`src/rtl/regfile_sb.sv`:
```
// regfile_sb: integer register file with post-reset clear sequencer
// and per-register busy scoreboard for decode hazard stalls.
//
// Ports:
//   clk, rst      clock; asynchronous active-low reset
//   ready         high once every register has been cleared
//   rd_valid/addr NUM_RD packed read ports -> rd_data, rd_busy
//   wr_en/addr/data  single posedge write port (x0 discarded)
//   alloc_en/addr mark a register as awaiting a producer
//   flush         clear every busy bit
module regfile_sb #(
  parameter int XLEN   = 32,
  parameter int NREGS  = 32,
  parameter int ADDR_W = $clog2(NREGS),
  parameter int NUM_RD = 2,
  parameter bit BYPASS = 1'b1
) (
  input  logic                     clk,
  input  logic                     rst,
  output logic                     ready,
  input  logic [NUM_RD-1:0]        rd_valid,
  input  logic [NUM_RD*ADDR_W-1:0] rd_addr,
  output logic [NUM_RD*XLEN-1:0]   rd_data,
  output logic [NUM_RD-1:0]        rd_busy,
  input  logic                     wr_en,
  input  logic [ADDR_W-1:0]        wr_addr,
  input  logic [XLEN-1:0]          wr_data,
  input  logic                     alloc_en,
  input  logic [ADDR_W-1:0]        alloc_addr,
  input  logic                     flush
);

  typedef enum logic {
    CLEAR = 1'b0,
    READY = 1'b1
  } state_t;

  localparam logic [ADDR_W-1:0] LAST = ADDR_W'(NREGS - 1);

  state_t            state, state_nxt;
  logic [ADDR_W-1:0] clr_ptr, clr_ptr_nxt;
  logic [XLEN-1:0]   regs [NREGS];
  logic [NREGS-1:0]  busy, busy_nxt;
  logic              wr_ok;
  logic              alloc_ok;
  logic [ADDR_W-1:0] ra;
  logic              fwd;

  always_ff @(posedge clk or negedge rst) begin
    if (!rst) begin
      state   <= CLEAR;
      clr_ptr <= '0;
      busy    <= '0;
    end else begin
      state   <= state_nxt;
      clr_ptr <= clr_ptr_nxt;
      busy    <= busy_nxt;
    end
  end

  always_comb begin
    state_nxt   = state;
    clr_ptr_nxt = clr_ptr;
    ready       = 1'b0;
    unique case (state)
      CLEAR: begin
        clr_ptr_nxt = clr_ptr + ADDR_W'(1);
        if (clr_ptr == LAST) begin
          state_nxt   = READY;
          clr_ptr_nxt = '0;
        end
      end
      READY: begin
        ready = 1'b1;
      end
      default: begin
        state_nxt = CLEAR;
      end
    endcase
  end

  assign wr_ok    = ready && wr_en && (wr_addr != '0);
  assign alloc_ok = ready && alloc_en && (alloc_addr != '0);

  // Array is not reset: the sequencer zeroes it one entry per cycle.
  always_ff @(posedge clk) begin
    if (!ready) begin
      regs[clr_ptr] <= '0;
    end else if (wr_ok) begin
      regs[wr_addr] <= wr_data;
    end
  end

  // Alloc applied after write-clear so a new producer wins a tie.
  always_comb begin
    busy_nxt = busy;
    if (ready) begin
      if (flush) begin
        busy_nxt = '0;
      end else begin
        if (wr_ok)    busy_nxt[wr_addr]    = 1'b0;
        if (alloc_ok) busy_nxt[alloc_addr] = 1'b1;
      end
    end
    busy_nxt[0] = 1'b0;
  end

  always_comb begin
    rd_data = '0;
    rd_busy = '0;
    ra      = '0;
    fwd     = 1'b0;
    for (int i = 0; i < NUM_RD; i++) begin
      ra  = rd_addr[i*ADDR_W +: ADDR_W];
      fwd = BYPASS && wr_ok && (wr_addr == ra);
      if (ready && rd_valid[i] && (ra != '0)) begin
        rd_data[i*XLEN +: XLEN] = fwd ? wr_data : regs[ra];
        rd_busy[i]              = busy[ra] && !fwd;
      end
    end
  end

endmodule

```
`config.mk`:
```
export PLATFORM = ihp-sg13g2
export DESIGN_NAME = regfile_sb
export DESIGN_NICKNAME = d
export VERILOG_FILES = /design/src/rtl/regfile_sb.sv
export SDC_FILE = /design/constraint.sdc
export NUM_CORES = 1
export LEC_CHECK = 0
export BUFFER_PORTS_ARGS = -buffer_cell sg13g2_buf_2
export CORE_ASPECT_RATIO = 1.5
export CORE_MARGIN = 20
export CORE_UTILIZATION = 50
export DETAILED_ROUTE_END_ITERATION = 8
export PLACE_DENSITY = 0.79
export SLEW_MARGIN = 20
export SYNTH_ARGS = -nofsm -noshare
export SYNTH_HDL_FRONTEND = slang
export SYNTH_SLANG_ARGS = --single-unit
```
`constraint.sdc`:
```
create_clock -name clk -period 4.5 [get_ports clk]
set_input_delay 0.675 -clock clk [delete_from_list [all_inputs] [get_ports clk]]
set_output_delay 0.675 -clock clk [all_outputs]
set_load 0.02 [all_outputs]
```
After elaboration in Yosys (flattened, before gate mapping)
Memories as Yosys holds them, arrays and structs flattened.
Cells that the tools add are included.

cells by class
  bitwise logic cells = 3
  muxes and demuxes = 30
  $lt $le $gt $ge = 6
  reduce and logical (&&, ||, !) cells = 21
  equality and inequality tests = 3
  $add $sub $neg = 1

operator list
  operator               number
  $mux W32               10
  $and A32 B32 Y32       1
  $not A32 Y32           1
  $or A32 B32 Y32        1
  $reduce_or A32 Y1      1
  $lt A5 B6 Y1 const B   4
  $reduce_bool A5 Y1     4
  $logic_and A1 B1 Y1    14
  $mux W1                14
  $bmux W1 S5            2
  $demux W1 S5           2
  $eq A5 B5 Y1           2
  $ge A5 B1 Y1 const B   2
  $mux W5                2
  $add A5 B1 Y5 const B  1
  $eq A5 B5 Y1 const B   1
  $logic_not A1 Y1       2

storage, ports and cells
  register bits after elaboration = 37
  memory bits (writable) = 1024
  input bits = 59
  word-level logic and storage cells = 68
  output and inout port bits = 67
  memories kept = 1

memory list
  memory  depth  width  read ports  clocked after memory_dff  wr ports  RTL line  source
  regs    32     32     2           0                         1         42        logic [XLEN-1:0] regs [NREGS];

Longest topological paths before layout
Gate-level depths: netlist (run 1).

  depth after elaboration = 12
  mapped depth = 12
  gate-level depth less buffers = 5

Worst setup path after synthesis (run 1)
No wires, ideal clock.

  path type = input-to-output
  from = input port rd_addr[0]
  to = output port rd_data[30]
  buffers on the path = 4
  required time = 3.825 ns
  path slack = 2.108 ns
  stages = 8
  arrival time = 1.717 ns
  cell sequence = buf_4 -> buf_2 -> buf_4 -> buf_4 -> mux4_1 -> or2_1 -> nand4_1 -> o21ai_1

between the ends
  cells in the longest elaborated chain, start to end = 4
  elaborated cells between the ends (all ways) = 7
  those cells by class = eq/ne (1); mux (2); reduce/logical (3); memory (1)

RTL lines
  what                                                     RTL line  source
  from (decl)                                              22        input logic [NUM_RD*ADDR_W-1:0] rd_addr,
  branches (longest 3 deep; another with $mem_v2 Z32 W32)  n/a
  $mux W32 (*)                                             116       if (ready && rd_valid[i] && (ra != '0)) begin
  to (decl)                                                23        output logic [NUM_RD*XLEN-1:0] rd_data,

Every way passes the cells marked *.

Worst setup path in the final report (run 1)
  from = input port rd_addr[5]
  to = output port rd_data[34]

Same word-level chain as after synthesis.

==> results_dict.tcl, run 1 <==
set metrics [dict create \
    post-cts-setup-buffers 0 \
    syn2layout_area_growth_pct 13.3 \
    port_buffers 125 \
    min_period_ps 3700 \
    grt_first_pass_wirelength_um 360000 \
    setup_viol 0 \
    antenna_found_initial 0 \
    clk_latency_ps 430 \
    clkSlewWorstSetupHoldPaths_ps 20 \
    violations "max-fanout violations" \
    postRouteAntennaNets 0 \
    ys_seq_area_share_pct 47.6 \
    synthTopCellsByCount "dfrbpq_1 (1,061), mux2_1 (1,035), mux4_1 (524)" \
    crit-reg2reg-launch "state" \
    dieWidth_um 422 \
    vias 42300 \
    die-area_um2 258000 \
    drc 0 \
    cts_resized 0 \
    grt-ovfl-total 0 \
    finalMaxSlewViolations 0 \
    status "finished, violations left" \
    post-route-period-util_pct 82.2 \
    p_leak_uw 6.63 \
    netlist.area_leader.share_pct 47.6 \
    n_antenna_cell 0 \
    drv_fanout 1 \
    synth_area_leaders "dfrbpq_1 (48%), mux4_1 (18%), mux2_1 (17%), buf_2 (2.2%), nand2_1 (2.0%)" \
    first_pass_iters 7 \
    dp_slack_ps 842 \
    worstSetupPathType "primary input to output pin" \
    rsz0062_at_grt "false" \
    clock_sinks 1061 \
    min_from "regs[0][13]" \
    holdPathStages 1 \
    synth_area_per_cell_um2 24.6 \
    fin_skew_ps 16.4 \
    wl_per_cell_um 43.1 \
    hold_buffers 0 \
    critical_path.cell_chain "buf_2, buf_1, nor3_1, a21oi_1, and4_1, buf_2, buf_1, nand2_1, o21ai_1, buf_2" \
    vias_per_cell 7.21 \
    track_usage_pct 12.3 \
    coreArea_um2 216000 \
    setup_tns_ps 0 \
    synth_most_common_cell "dfrbpq_1" \
    max_clock_freq_mhz 270 \
    power_density_nw_per_um2 198 \
    netlist.top_cell.by_area "dfrbpq_1" \
    fin_nets 5928 \
    cp.arrival_ps 3030 \
    syn_area_um2 109000 \
    crit_fanout 8 \
    layoutNonFillerInstCount 5873 \
    path_common_cell "buf_2" \
    reg2reg_depth 7 \
    ys_warn_count 1 \
    ys_types 34 \
    cts_tree "built" \
    taps 0 \
    p_total_uw 24500 \
    grt_max_degree 17 \
    crit_start "rd_addr[5]" \
    end_kind "output pin" \
    cts_root_buf "buf_16" \
    io_pins 126 \
    cp_slowest_cell "and4_1" \
    crit_path_start_kind "primary input" \
    hold_path.class "flip-flop to flip-flop" \
    start_util_pct 50.5 \
    fp.dieH_um 612 \
    worst_ep_required_time_ps 3830 \
    clk_path_buf_depth 4 \
    synthCells 4437 \
    setup_ws_ps 799 \
    cts_buffers 182 \
    row_count 150 \
    utilization_pct 57.2 \
    dpl.hpwl_um 191000 \
    hold_viol_final 0 \
    ys_ff_latch 1061 \
    ir_drop_mv 4.48 \
    slowest_delay_ps 480 \
    dp_cells 5685 \
    routabilityCongestion 0.552 \
    totalWireLength_um 253000 \
    drive_gt1_share_pct 7.20 \
    first_iter_violations 3471 \
    ys.flop_type "dfrbpq_1" \
    worst_pin_slew_ps 1520 \
    grt_pass1_vias 41600 \
    maxSlewHeadroom_pct 39.5 \
    htreeDepth 5 \
    max-cap-violations 0 \
]
[worst paths after layout]
check | slack (ps) | endpoint
hold reg to reg | 290 | regs[0][13]
min in group asynchronous | 460 | busy[8]
hold / removal | 290 | regs[0][13]
setup reg to reg | 1480 | regs[25][28]
setup / recovery | 800 | rd_data[34]
max in group asynchronous | 3280 | busy[30]
[cells in the final DEF, fill, tap and decap left out, types with 177 or more instances in the layout]
cell type / Yosys / final
mux2_1: 1035 / 1035
buf_1: 115 / 570
buf_16: 32 / 187
nand3_1: 177 / 177
tiehi: 1 / 1024
mux4_1: 524 / 524
nor2_1: 196 / 196
buf_2: 266 / 207
nand2_1: 298 / 298
dfrbpq_1: 1061 / 1061
[logic make-up after synthesis]
kind of cell           after synthesis  share of synthesized area, %
multiplexers                      1559                          35.5
AO/OA/AOI/OAI                      220                          1.94
XOR/XNOR                            15                         0.199
flip-flops                        1061                          47.6
AND/OR/NAND/NOR                   1003                          7.74
buffers and inverters              578                          7.01
other                                1                       0.00665
[routing by layer]
metal,global-route usage [%],wire length (um),part of all wire (%),up-vias
Metal1,-,-,-,19700
Metal2,31.6,132000,52,20600
Metal3,17.9,104000,41,2049
Metal4,0.984,17600,7.0,31
Metal5,0.0249,239,0.094,-
[where the power goes]
part / internal [uW] / switching (uW) / total, uW
registers: 13300 / 201 / 13500
clock network: 6060 / 3020 / 9090
logic: 982 / 919 / 1900
[state kept, by name (all words and copies together) (netlist names)]
| signal | count |
|---|---|
| regs | 1024 |
| busy | 31 |
| clr_ptr | 5 |
| state | 1 |
[final cells by class]
| class | instances | area, um^2 |
|---|---|---|
| clock buffer | 188 | 8510 |
| sequential | 1061 | 52000 |
| timing repair buffer | 787 | 6170 |
| fill | 10300 | 92400 |
| inverter | 16 | 87.1 |
| tie | 1024 | 7430 |
| multi-input combinational | 2797 | 49500 |
[stage by stage]
| stage | area [um^2] | hold WS [ps] |
|---|---|---|
| floorplan | 117000 | 266 |
| global placement | 115000 | 276 |
| detailed placement | 115000 | 280 |
| CTS | 124000 | 287 |
| global route | 124000 | 294 |
| finish | 124000 | 287 |
[critical path, delay by kind of cell]
family                 cells  cell delay [ps]
AND/OR/NAND/NOR            3              710
AO/OA/AOI/OAI              2              580
buffers and inverters      5             1060
Note: power is estimated with default switching activity, not from simulation.
==> run 2: changes to the inputs <==
--- a/config.mk
+++ b/config.mk
@@ -10,7 +10,7 @@
 export CORE_MARGIN = 20
 export CORE_UTILIZATION = 50
 export DETAILED_ROUTE_END_ITERATION = 8
-export PLACE_DENSITY = 0.79
+export PLACE_DENSITY = 0.82
 export SLEW_MARGIN = 20
 export SYNTH_ARGS = -nofsm -noshare
 export SYNTH_HDL_FRONTEND = slang
==> constraint.sdc (replaced) <==
create_clock -name clk -period 3.2 [get_ports clk]
set_input_delay 0.48 -clock clk [delete_from_list [all_inputs] [get_ports clk]]
set_output_delay 0.48 -clock clk [all_outputs]
set_load 0.02 [all_outputs]
==> results_dict.tcl, run 2 (synthesized netlist as in run 1, its figures left out) <==
set metrics [dict create \
    rsz0062_at_grt "false" \
    syn2layout_area_growth_pct 14.6 \
    max-cap-violations 0 \
    power_density_nw_per_um2 275 \
    cts_root_buf "buf_16" \
    n_antenna_cell 0 \
    taps 0 \
    ir_drop_mv 7.33 \
    final_area_um2 125000 \
    fp.dieH_um 612 \
    layoutNonFillerInstCount 5958 \
    drc 0 \
    setup_ws_ps 225 \
    cp.arrival_ps 2500 \
    clkSlewWorstSetupHoldPaths_ps 20 \
    end_kind "output pin" \
    crit-reg2reg-launch "state" \
    row_count 150 \
    layout_common_cells "dfrbpq_1 (1,061), mux2_1 (1,035), tiehi (1,024), buf_1 (535), mux4_1 (524)" \
    cts_buffers 182 \
    reg2reg_depth 9 \
    wl_per_cell_um 42.8 \
    port_buffers 125 \
    worstSetupPathType "primary input to output pin" \
    worst_ep_required_time_ps 2720 \
    routedLengthmetal2_um 130000 \
    largest_reg_flops 1024 \
    hold_buffers 0 \
    drv_fanout 1 \
    worst_pin_slew_ps 701 \
    reg_top3 "regs: 1024 flops, busy: 31 flops, clr_ptr: 5 flops" \
    dp_slack_ps 228 \
    first_iter_violations 3357 \
    crit_path_start_kind "primary input" \
    clock_sinks 1061 \
    dpl.hpwl_um 193000 \
    fin_nets 6013 \
    vias_per_cell 7.13 \
    route.metal4.wl_um 22600 \
    cp-endpoint "rd_data[20]" \
    post-route-period-util_pct 93.0 \
    grt_max_degree 17 \
    p_leak_uw 6.60 \
    crit_fanout 8 \
    start_util_pct 50.5 \
    hold_viol_final 0 \
    violations "max-fanout violations" \
    grt_first_pass_wirelength_um 367000 \
    io_pins 126 \
    vias 42500 \
    totalWireLength_um 255000 \
    htreeDepth 5 \
    status "finished, violations left" \
    die-area_um2 258000 \
    finalMaxSlewViolations 0 \
    maxSlewHeadroom_pct 72.0 \
    worstReg2RegEnd "regs[24][7]" \
    grt-ovfl-total 0 \
    regMostFlops "regs" \
    antenna_found_initial 0 \
    first_pass_iters 5 \
    route.metal3.wl_um 102000 \
    max_clock_freq_mhz 336 \
    crit_start "rd_addr[4]" \
    setup_tns_ps 0 \
    ff2ff_setup_slack_ps 780 \
    coreArea_um2 216000 \
    place_area_um2 117000 \
    setup_viol 0 \
    fin_skew_ps 28.8 \
    layout_commonest_cell "dfrbpq_1" \
    postRouteAntennaNets 0 \
    grt_pass1_vias 42400 \
    top_layer_used "Metal5" \
    hold_path.class "primary input to async pin" \
    clk_latency_ps 440 \
    routabilityCongestion 0.540 \
    dieWidth_um 422 \
    min_period_ps 2980 \
    dp_cells 5770 \
    clk_path_buf_depth 4 \
    track_usage_pct 12.5 \
    cts_tree "built" \
    drive_gt1_share_pct 9.11 \
]
run 2: cell types whose count changed in the layout (fill, tap and decap cells not counted):
cell   change
buf_1     -35
buf_2     +60
buf_4     +36
buf_8     +24
run 2: power breakdown:
part / switching [uW] / internal [uW] / total, uW
registers: 289 / 18700 / 19000
clock network: 4210 / 8530 / 12700
logic: 1300 / 1420 / 2720
total: 5790 / 28600 / 34400
run 2: how the worst min path moves through the flow:
stage / cells past startpoint / start / endpoint
after floorplan: 1 / regs[0][0] / regs[0][0]
after global placement: 1 / regs[0][23] / regs[0][23]
after detailed placement: 1 / regs[0][23] / regs[0][23]
after CTS: 1 / rst / busy[3]
after global routing: 1 / rst / busy[15]
final: 1 / rst / busy[15]
run 2: what timing repair did:
item | CTS | global route
endpoints found under the setup margin | 0 | 6
resized for setup | 0 | 2
setup buffers | 0 | 0
run 2: cell type report:
| class | count | area (um^2) |
|---|---|---|
| inverter | 16 | 87.1 |
| tie | 1024 | 7430 |
| timing repair buffer | 872 | 7550 |
| clock buffer | 188 | 8510 |
| fill | 10200 | 91000 |
| multi-input combinational | 2797 | 49500 |
| sequential | 1061 | 52000 |
run 2: worst max-delay path, cell delays in order:
cell and delay [ps]:
buf_2 110, buf_1 200, inv_1 400, buf_1 320, buf_1 260, nand2_1 90
nand3_1 60, nand2_1 110, o21ai_1 280, buf_2 180
run 2: routing by layer:
layer | global-route usage [%] | vias up
Metal3 | 17.8 | 2163
Metal4 | 2.12 | 45
Metal5 | 0.0617 | -
Metal1 | - | 19800
Metal2 | 31.3 | 20400
run 2: stage by stage:
step / power, uW / hold slack (ps) / utilization (%)
2_1_floorplan: 21000 / 266 / -
3_3_place_gp: 21700 / 275 / 53.9
3_5_place_dp: 21700 / 281 / 53.9
4_1_cts: 34300 / 151 / 57.9
5_1_grt: 35100 / 111 / 57.9
6_report: 34400 / 256 / 57.9
